$ cat config.mk
export PLATFORM = asap7
export DESIGN_NAME = bitbang_resp
export DESIGN_NICKNAME = d
export VERILOG_FILES = /design/src/rtl/bitbang_resp_pkg.sv /design/src/rtl/bitbang_shift.sv /design/src/rtl/bitbang_resp.sv
export SDC_FILE = /design/constraint.sdc
export NUM_CORES = 1
export LEC_CHECK = 0
export BUFFER_PORTS_ARGS = -buffer_cell BUFx3_ASAP7_75t_R
export CAP_MARGIN = 10
export CORE_MARGIN = 2
export CORE_UTILIZATION = 53
export CORNER = TC
export CTS_CLUSTER_SIZE = 16
export DETAILED_ROUTE_END_ITERATION = 12
export PLACE_DENSITY_LB_ADDON = 0.15
export SETUP_SLACK_MARGIN = 50.0
export SLEW_MARGIN = 20
export SYNTH_ARGS = -nofsm -noshare
export SYNTH_HDL_FRONTEND = slang
export SYNTH_SLANG_ARGS = --single-unit
$ cat constraint.sdc
# times in ps, capacitances in fF
create_clock -name clock -period 330 [get_ports clock]
set_input_delay 16.5 -clock clock [delete_from_list [all_inputs] [get_ports clock]]
set_output_delay 16.5 -clock clock [all_outputs]
set_load 0.5 [all_outputs]
$ cat src/rtl/bitbang_resp_pkg.sv
// Shared types and defaults for the bit-bang word-link responder.
package bitbang_resp_pkg;

    typedef enum logic {
        HUNT = 1'b0,
        DATA = 1'b1
    } state_e;

    localparam logic [15:0] DEF_SYNC = 16'hB38F;
    localparam logic [15:0] DEF_FILL = 16'h0000;

    function automatic int unsigned cnt_width(input int unsigned w);
        return $clog2(w + 1);
    endfunction

endpackage

$ cat src/rtl/bitbang_shift.sv
// W-bit MSB-first shift register with parallel load (load wins over shift).
module bitbang_shift #(
    parameter int unsigned W = 16
) (
    input  logic         clk_i,
    input  logic         rst_ni,
    input  logic         load_i,
    input  logic [W-1:0] data_i,
    input  logic         shift_i,
    input  logic         sin_i,
    output logic [W-1:0] q_o
);

    logic [W-1:0] q_q;

    always_ff @(posedge clk_i or negedge rst_ni) begin
        if (!rst_ni) begin
            q_q <= '0;
        end else if (load_i) begin
            q_q <= data_i;
        end else if (shift_i) begin
            q_q <= {q_q[W-2:0], sin_i};
        end
    end

    assign q_o = q_q;

endmodule

$ cat src/rtl/bitbang_resp.sv
// Far-end responder: hunts for SYNC, deserialises FRAME words, serialises replies.
// Optional frame/drop counters enabled by defining BITBANG_RESP_STATS_EN.
module bitbang_resp
    import bitbang_resp_pkg::*;
#(
    parameter int unsigned   W     = 16,
    parameter logic [W-1:0]  SYNC  = W'(DEF_SYNC),
    parameter int unsigned   FRAME = 8,
    parameter logic [W-1:0]  FILL  = W'(DEF_FILL)
) (
    input  logic         clock,
    input  logic         reset,
    input  logic         rx,
    output logic         tx,
    input  logic [W-1:0] in,
    output logic         get,
    input  logic         empty,
    output logic [W-1:0] out,
    output logic         put,
    input  logic         full,
    output logic         in_frame,
    output logic         overrun
`ifdef BITBANG_RESP_STATS_EN
    ,
    output logic [15:0]  frames,
    output logic [15:0]  drops
`endif
);

    localparam int unsigned CW = cnt_width(W);

    state_e        state_q, state_d;
    logic [W-1:0]  window_q, window_d, win_next;
    logic [CW-1:0] bitcnt_q, bitcnt_d;
    logic [7:0]    word_q, word_d;
    logic          wvalid_q, wvalid_d;
    logic [W-1:0]  out_q, out_d;
    logic          overrun_q, overrun_d;
    logic [W-1:0]  slot_q, slot_d;
    logic          slot_full_q, slot_full_d;
    logic          get_q, get_d;
    logic          pend_q, pend_d;
    logic          tx_load, frame_done, drop;
    logic [W-1:0]  load_word, rx_q, tx_q;
    logic          unused_bits;

    always_comb begin
        state_d    = state_q;
        window_d   = window_q;
        bitcnt_d   = bitcnt_q;
        word_d     = word_q;
        out_d      = out_q;
        wvalid_d   = 1'b0;
        tx_load    = 1'b0;
        frame_done = 1'b0;
        win_next   = {window_q[W-2:0], rx};
        case (state_q)
            HUNT: begin
                window_d = win_next;
                if (win_next == SYNC) begin
                    state_d  = DATA;
                    bitcnt_d = CW'(W);
                    word_d   = '0;
                    tx_load  = 1'b1;
                end
            end
            DATA: begin
                bitcnt_d = bitcnt_q - 1'b1;
                if (bitcnt_q == CW'(1)) begin
                    wvalid_d = 1'b1;
                    out_d    = {rx_q[W-2:0], rx};
                    if (word_q == 8'(FRAME - 1)) begin
                        state_d    = HUNT;
                        window_d   = '0;
                        frame_done = 1'b1;
                    end else begin
                        bitcnt_d = CW'(W);
                        word_d   = word_q + 8'd1;
                        tx_load  = 1'b1;
                    end
                end
            end
            default: state_d = HUNT;
        endcase

        drop      = wvalid_q & full;
        overrun_d = overrun_q | drop;

        // A load and a capture may coincide: the load takes the old slot, the capture refills it.
        load_word   = slot_full_q ? slot_q : FILL;
        slot_d      = pend_q ? in : slot_q;
        slot_full_d = pend_q | (slot_full_q & ~tx_load);
        get_d       = ~slot_full_q & ~empty & ~get_q & ~pend_q;
        pend_d      = get_q;
    end

    always_ff @(posedge clock or negedge reset) begin
        if (!reset) begin
            state_q     <= HUNT;
            window_q    <= '0;
            bitcnt_q    <= '0;
            word_q      <= '0;
            wvalid_q    <= 1'b0;
            out_q       <= '0;
            overrun_q   <= 1'b0;
            slot_q      <= '0;
            slot_full_q <= 1'b0;
            get_q       <= 1'b0;
            pend_q      <= 1'b0;
        end else begin
            state_q     <= state_d;
            window_q    <= window_d;
            bitcnt_q    <= bitcnt_d;
            word_q      <= word_d;
            wvalid_q    <= wvalid_d;
            out_q       <= out_d;
            overrun_q   <= overrun_d;
            slot_q      <= slot_d;
            slot_full_q <= slot_full_d;
            get_q       <= get_d;
            pend_q      <= pend_d;
        end
    end

    bitbang_shift #(.W(W)) u_rx_shift (
        .clk_i   (clock),
        .rst_ni  (reset),
        .load_i  (1'b0),
        .data_i  ('0),
        .shift_i (state_q == DATA),
        .sin_i   (rx),
        .q_o     (rx_q)
    );

    bitbang_shift #(.W(W)) u_tx_shift (
        .clk_i   (clock),
        .rst_ni  (reset),
        .load_i  (tx_load),
        .data_i  (load_word),
        .shift_i (state_q == DATA),
        .sin_i   (1'b0),
        .q_o     (tx_q)
    );

    assign unused_bits = ^{rx_q[W-1], tx_q[W-2:0]};

    assign tx       = (state_q == DATA) ? tx_q[W-1] : 1'b1;
    assign put      = wvalid_q & ~full;
    assign out      = out_q;
    assign get      = get_q;
    assign in_frame = (state_q == DATA);
    assign overrun  = overrun_q;

`ifdef BITBANG_RESP_STATS_EN
    logic [15:0] frames_q, drops_q;

    always_ff @(posedge clock or negedge reset) begin
        if (!reset) begin
            frames_q <= '0;
            drops_q  <= '0;
        end else begin
            if (frame_done && frames_q != '1) frames_q <= frames_q + 16'd1;
            if (drop && drops_q != '1)        drops_q  <= drops_q + 16'd1;
        end
    end

    assign frames = frames_q;
    assign drops  = drops_q;
`else
    logic unused_stats;
    assign unused_stats = frame_done;
`endif

endmodule
Yosys cells after proc, flatten, opt, wreduce, memory -nomap -nowiden

Cells that the tools add are included.

Flip-flop bits (word level): 97
Input port bits: 21

Bitwise operators: 15
Eq/ne operators: 7
Reductions and logical operators: 4
Muxes and demuxes: 23
Add/sub/neg operators: 2

Operators with widths:

| operator                                         | count |
|---|---|
| two-way mux 16 bit                               | 3 |
| two-way mux 15 bit                               | 2 |
| one-hot mux 15 bit (2 select lines)              | 1 |
| two-way mux 8 bit                                | 3 |
| == test 16 bit, second input constant            | 1 |
| one-hot mux 8 bit (2 select lines)               | 1 |
| two-way mux 5 bit                                | 3 |
| one-hot mux 5 bit (2 select lines)               | 1 |
| adder 8 x 1 -> 8 bit, second input constant      | 1 |
| == test 8 x 3 -> 1 bit, second input constant    | 1 |
| two-way mux 1 bit                                | 7 |
| inverter 1 bit                                   | 7 |
| AND 1 bit                                        | 6 |
| == test 5 x 1 -> 1 bit, second input constant    | 1 |
| subtractor 5 x 1 -> 5 bit, second input constant | 1 |
| != test 2 x 1 -> 1 bit, second input constant    | 2 |
| != test 2 bit, second input constant             | 2 |
| one-hot mux 1 bit (2 select lines)               | 2 |
| AND reduction 2 bit                              | 2 |
| AND reduction 3 bit                              | 1 |
| OR 1 bit                                         | 2 |
| nonzero test 2 bit                               | 1 |

Logic depth before layout (Yosys ltp)

Gate-level depths: netlist of the first run.

Depth in word-level cells: 7
Gate-level depth with buffers: 9
Depth with buffers taken out: 6

Hierarchy

From an unflattened synthesis of the first run, not the netlist that was laid out.

Cells, all modules: 461
Area total of the unflattened synthesis: 69.605 sq um

Modules (own cells, without submodules):

| module        | area each (sq um) | cells an instance | instances |
|---|---|---|---|
| bitbang_resp  | 44.848            | 285               | 1 |
| bitbang_shift | 12.378            | 88                | 2 |

Least setup slack after synthesis of the first run

No wires, ideal clock.

Path type: reg-to-reg
From: register bitcnt_q[1]
To: register u_tx_shift.q_q[10], in the netlist u_tx_shift.q_o[10]
Clock period less this slack: 336.6 ps
Stages on the path, launching flop included: 10
Data arrival time: 314.9 ps
Setup slack: -6.6 ps
Cell sequence: DFFASRHQNx1 NAND3x1 OR4x1 BUFx6f OR2x2 BUFx6f OA31x2 BUFx6f OR4x1 NAND2x2

Word-level cells in the longest chain between the ends: 4
Elaborated cells between the ends (all ways): 5
Classes of those cells: eq/ne (1); mux (3); reduce/logical (1)

Ends and longest elaborated chain:

| what                                                            | line                | text |
|---|---|---|
| from (decl)                                                     | bitbang_resp.sv:34  | `logic [CW-1:0] bitcnt_q, bitcnt_d;` |
| from (signal assigned)                                          | bitbang_resp.sv:113 | `bitcnt_q <= bitcnt_d;` |
| == test 5 x 1 -> 1 bit *                                        | bitbang_resp.sv:69  | `if (bitcnt_q == CW'(1)) begin` |
| two-way mux 1 bit *                                             | bitbang_resp.sv:69  |  |
| one-hot mux 1 bit (2 select lines) *                            | bitbang_resp.sv:57  | `case (state_q)` |
| two-way mux 16 bit / nonzero test 2 bit (equally long branches) | n/a                 |  |
| to (signal assigned)                                            | bitbang_shift.sv:20 | `q_q <= data_i;` |
| to (signal assigned)                                            | bitbang_shift.sv:22 | `q_q <= {q_q[W-2:0], sin_i};` |
| to (decl)                                                       | bitbang_shift.sv:14 | `logic [W-1:0] q_q;` |

Mark *: on every way between the ends. The rest lies on a longest branch, timed or not.
A chain may end at the register's enable or synchronous reset.

Worst setup path in the final report of the first run

From: register window_q[3]
To: register u_tx_shift.q_q[9], in the netlist u_tx_shift.q_o[9]

Word-level cells in the longest chain between the ends: 4
Elaborated cells between the ends (all ways): 5
Classes of those cells: eq/ne (1); mux (3); reduce/logical (1)

Ends and longest elaborated chain:

| what                                                            | line                | text |
|---|---|---|
| from (decl)                                                     | bitbang_resp.sv:33  | `logic [W-1:0] window_q, window_d, win_next;` |
| from (signal assigned)                                          | bitbang_resp.sv:112 | `window_q <= window_d;` |
| == test 16 bit *                                                | bitbang_resp.sv:60  | `if (win_next == SYNC) begin` |
| two-way mux 1 bit *                                             | bitbang_resp.sv:60  |  |
| one-hot mux 1 bit (2 select lines) *                            | bitbang_resp.sv:57  |  |
| two-way mux 16 bit / nonzero test 2 bit (equally long branches) | n/a                 |  |

Marks and branches as above.

==> impl_metrics.ini, run 1 <==
[run_status]
outcome = completed

[critical_path]
critPathKind = reg -> reg
cp-end-kind = register
r2r_cells = 6
cp_max_fo = 8
reg2reg_to = u_tx_shift.q_o[9]
required_ps = 380
reg2reg_slack_ps = 22
arrival_ps = 358
r2r-start = window_q[3]
cp-start-kind = register

[global_routing]
grt_usage = 0.0653
grt_first_pass_wirelength_um = 1980
grt_overflow = 0
grt_max_degree = 53
first_global_vias = 3993

[yosys]
synthCells = 401
yosysWarnings = 1
syn_area_per_cell_sq_um = 0.161
yosysSeqAreaShare = 0.569
synth_seq_cells = 97
yosysTopAreaCellShare = 0.569
synth_top_area_cell = DFFASRHQNx1
synthesis.area_sq_um = 64.7
yosysUniqueCellTypes = 26
ys_top_cells_by_area = DFFASRHQNx1, NAND2x1, OA21x2

[drt]
wl_m2_um = 464
via_per_inst = 6.23
dr_total_vias = 4388
top_layer = M5
m4_length_um = 101
wl_m3_um = 578
drc = 0
ant_nets = 0
first_iter_violations = 121
wl_per_cell_um = 1.66
drt_wl_total_um = 1170
dr.pass1.iters = 4

[layout]
n_antenna_cell = 0
stdcell_area_sq_um = 82.9
fin_cells = 704
syn_to_final_growth_pct = 28.1
finalNetCount = 640
layout-drive-gt1-share = 0.357

[floorplan]
start_util = 0.546
core_sq_um = 118
rows = 40
dieArea_sq_um = 226
io_pins = 42
die_w_um = 15.0
die_y_um = 15.0

[sta]
tns_ps = 0
tightest_slew_ps = 206
finalCritPeriodShare = 0.932
finClkSkew_ps = 5.33
finalSetupViolations = 0
layout_min_cycle_time_ps = 308
maxSlewHeadroom = 0.356
rsz0062_at_grt = true
slew_violations = 0
fmax_mhz = 3250
hold_viol = 0

[cts]
clk_path_buf_depth = 2
cts_inserted_buffers = 9
htreeDepth = 3
clk_pin_slew_ps = 31
clock_latency_ps = 68
clkSinkCount = 97
cts-root-buf = BUFx4
cts_tree = built

[power_and_ir_drop]
pwr_density_cell_mw_per_mm2 = 9190
power.leakage_uw = 0.0612
ir_drop_mv = 4.24

[placed_design]
gp_congestion = 0.508
place_inst = 610
dp_hpwl_um = 725
placedInstanceArea_sq_um = 74.3
portBuffers = 41

[min_path]
hp-class = in -> async

[flow_run]
maxCapViolCount = 0
-- cell usage after synthesis, drive strengths merged --
master	number
INV	46
OAI22	14
NAND3	1
OR3	18
OA31	1
XOR2	1
NAND2	66
TIEHI	1
AOI21	1
AND2	7
OA21	45
AND3	7
AND5	2
OR4	21
AO21	12
AND4	3
OAI21	22
NOR2	8
OR5	1
BUF	24
DFFASRHQN	97
OA211	1
OR2	1
XNOR2	1
-- flip-flops by register name (all words and copies together) (netlist names) --
signal	count
in_frame	1
slot_q	16
window_q	15
wvalid_q	1
out	16
get	1
u_rx_shift.q_o	15
slot_full_q	1
word_q	8
bitcnt_q	5
overrun	1
u_tx_shift.q_o	16
pend_q	1
-- metal layers --
| metal | GRT usage | vias up |
|---|---|---|
| M1 | - | 1676 |
| M2 | 0.155 | 2454 |
| M3 | 0.125 | 233 |
| M4 | 0.0193 | 25 |
| M5 | 0.0219 | 0 |
| M6 | 0 | 0 |
| M7 | 0 | - |
-- worst max-delay path: stages, from the launching register on --
cell and delay (ps):
DFFASRHQNx1 65, INVx1 12, OR4x1 37, OR5x2 70, OA31x2 43, OR4x1 47
NAND2x2 13
-- worst max path at each step --
stage	startpoint	to	slack, ps	cells after the start
6_report	window_q[3]	u_tx_shift.q_o[9]	22	6
3_5_place_dp	bitcnt_q[2]	u_tx_shift.q_o[3]	11	6
4_1_cts	window_q[3]	u_tx_shift.q_o[13]	22	6
3_3_place_gp	bitcnt_q[2]	u_tx_shift.q_o[9]	21	6
5_1_grt	window_q[3]	u_tx_shift.q_o[9]	14	6
2_1_floorplan	bitcnt_q[2]	u_tx_shift.q_o[10]	3	9
-- what timing repair did --
action                     CTS  global route
pin swaps                   20             4
cloned                       4             1
setup buffers               10             3
gates resized for setup     15             6
hold buffers                60             0
setup endpoints to repair   32            36
hold endpoints to repair    66             0
-- area by class of cell --
type,instances,area (sq um)
sequential,97,36.8
fill,575,35.5
tap,80,2.33
multi-input combinational,236,24.6
clock buffer,9,0.919
timing repair buffer,132,11.3
inverter,46,2.06
tie,97,4.24
clock inverter,7,0.671
-- layout by cell type (no fill, tap or decap), types with 17 or more instances in the layout --
master / n
NAND2x1: 56
OA21x2: 47
DFFASRHQNx1: 97
OAI21x1: 22
TIEHIx1: 97
BUFx2: 60
OR3x1: 17
BUFx3: 63
INVx1: 44
OR4x1: 21
-- cell families after synthesis --
kind of cell    Yosys count  synth area share
simple gates            135             0.199
flops                    97             0.569
compound gates           96             0.166
buf+inv                  70            0.0616
xor+xnor                  2           0.00496
other cells               1          0.000676
-- metrics by stage --
step | power [uW] | setup slack (ps) | utilization | hold slack, ps
2_1_floorplan | 533 | 3.27 | - | -4.66
3_3_place_gp | 566 | 20.9 | 0.628 | 37.2
3_5_place_dp | 569 | 11.4 | 0.628 | 37.7
4_1_cts | 763 | 22.3 | 0.696 | 1.84
5_1_grt | 790 | 13.5 | 0.700 | 0.108
6_report | 761 | 22.4 | 0.700 | 1.47
-- report_power, final --
part	total [uW]	leakage (uW)	internal [uW]	switching, uW
Combinational	173	0.0431	100	73.2
Sequential	401	0.0162	355	46.0
Clock	187	0.00189	61.4	126
Total	761	0.0612	516	245
Note: power is estimated with default switching activity, not from simulation.
==> run 2, diff against run 1 <==
- CORE_UTILIZATION: 53 -> 54
- SYNTH_HIERARCHICAL: default -> 1
- SYNTH_MINIMUM_KEEP_SIZE: default -> 0
==> run 2 against run 1 <==
Setup slack better by 6.5 ps. Synthesized cell count up 13%. Fmax up 2.2%. First-iteration DRC count down 30%. Critical endpoint is now u_tx_shift/q_o[14]. Highest routed layer unchanged.
==> impl_metrics.ini, run 2 <==
[floorplan]
io_pins = 42
rows = 41
start_util = 0.554
die_y_um = 15.3
die_w_um = 15.3
core_sq_um = 124
dieArea_sq_um = 234

[power_and_ir_drop]
ir_drop_mv = 5.57
pwr_density_cell_mw_per_mm2 = 9390
power.leakage_uw = 0.0671
seqPwrFrac = 0.508
p_clk_frac = 0.254
total_power_uw = 829
p_sw_uw = 246
netSwitchingFraction = 0.297
internal_power_uw = 583
combPwrFrac = 0.238

[drt]
dr_total_vias = 4801
drc = 0
m4_length_um = 111
ant_nets = 0
via_per_inst = 6.10
wl_m2_um = 471
wl_per_cell_um = 1.57
first_iter_violations = 85
wl_m3_um = 628
dr.pass1.iters = 4
drt_wl_total_um = 1240

[layout]
stdcell_area_sq_um = 88.2
layout-drive-gt1-share = 0.365
finalNetCount = 721
layout_common_cells = DFFASRHQNx1, TIEHIx1, BUFx3
n_antenna_cell = 0
syn_to_final_growth_pct = 28.1
fill_cells = 660

[cts]
htreeDepth = 3
clk_path_buf_depth = 2
cts_tree = built
clkSinkCount = 97
cts_inserted_buffers = 9
clock_latency_ps = 66
cts-root-buf = BUFx4
clk_pin_slew_ps = 26

[global_routing]
grt_first_pass_wirelength_um = 2060
grtUsagem3 = 0.134
grt-busiest-layer = M2
grt_use_m2 = 0.151
grt_usage = 0.0665
grtUsagem4 = 0.0211
grt_max_degree = 79
first_global_vias = 4456
grt_overflow = 0

[placed_design]
placedInstanceArea_sq_um = 79.9
dp_hpwl_um = 778
portBuffers = 41
dpl_worst_slack_ps = 20.1
gp_congestion = 0.508

[sta]
tightest_slew_ps = 196
setup_ws_ps = 28.9
rsz0062_at_grt = true
tns_ps = 0
maxSlewHeadroom = 0.388
layout_min_cycle_time_ps = 301
hold_viol = 0
finClkSkew_ps = 4.32
finalSetupViolations = 0
slew_violations = 0
finalCritPeriodShare = 0.912
fmax_mhz = 3320

[yosys]
synthesis.area_sq_um = 68.8
syn_area_per_cell_sq_um = 0.151
yosysWarnings = 34
synthCells = 455

[critical_path]
arrival_ps = 362
cp_max_fo = 8
critPathKind = reg -> reg
crit_chain = OR2x2 > OR5x1 > OR5x2 > NAND2x2 > INVx3 > OA211x2 > AO21x2
cp-start-kind = register
required_ps = 391
cpPeakStageDelay_ps = 63
cp-end-kind = register
slowest_stage = DFFASRHQNx1

[run_status]
outcome = completed

[flow_run]
maxCapViolCount = 0

[min_path]
hp-class = in -> reg
run 2: cell count changes in the layout (fill, tap and decap cells not counted), moves of 7 or more:
cell	before	now
INVx1	44	64
OA21x2	47	4
NAND2x2	10	1
AO21x2	0	26
TIELOx1	0	23
NOR2x1	7	22
NAND2x1	56	49
OR4x1	21	5
OA211x2	1	29
OR3x1	17	10
AND2x2	6	22
BUFx3	63	71
AO21x1	12	24
run 2: path summary, 6_finish.rpt:
check                            start            endpoint  slack [ps]  cells past startpoint
setup / recovery           window_q[6]  u_tx_shift/q_o[14]          29                      7
max in group asynchronous        reset              out[8]         243                      5
setup reg to reg           window_q[6]  u_tx_shift/q_o[14]          29                      7
hold / removal                      rx              out[0]           5                      4
hold reg to reg                    get              pend_q          55                      1
min in group asynchronous        reset         bitcnt_q[3]           7                      5
run 2: power groups by stage:
stage	Sequential (uW)	Clock, uW	Combinational [uW]
finish	421	210	197
detailed placement	430	0	184
global route	425	221	210
floorplan	419	0	156
global placement	429	0	182
CTS	421	211	197
run 2: worst max-delay path: cells and delay by family (launching register included):
kind                   cells  cell delay [ps]
flip-flops                 1               63
AND/OR/NAND/NOR            4              151
AO/OA/AOI/OAI              2               64
buffers and inverters      1               17
run 2: what timing repair did:
item                                    in CTS  in global routing
endpoints found under the setup margin      45                 21
pin swaps                                    2                  5
setup buffers                               14                  3
resized for setup                            9                  3
hold buffers                                60                  0
gates cloned                                 1                  1
hold endpoints to repair                    61                  0
run 2: layout make-up:
type,count,area [sq um],share of cell area
sequential,97,36.8,0.417
multi-input combinational,261,26.6,0.301
timing repair buffer,142,12.2,0.138
tie,120,5.25,0.0595
inverter,68,3.12,0.0354
tap,82,2.39,0.0271
clock buffer,15,1.79,0.0203
clock inverter,1,0.0729,0.000826
timing repair inverter,1,0.0729,0.000826
run 2: per-layer routing:
layer  share of wire  up-vias
M5             0.022        0
M2              0.38     2687
M3              0.51      221
M6                 0        0
M7                 0        -
M4             0.090       25
M1                 -     1868
run 2: metrics by stage:
| step | util | hold WS [ps] | cells |
|---|---|---|---|
| 2_1_floorplan | - | -4.66 | 571 |
| 3_3_place_gp | 0.643 | 37.2 | 692 |
| 3_5_place_dp | 0.643 | 37.6 | 692 |
| 4_1_cts | 0.706 | 2.40 | 783 |
| 5_1_grt | 0.710 | 0.962 | 787 |
| 6_report | 0.710 | 4.91 | 787 |
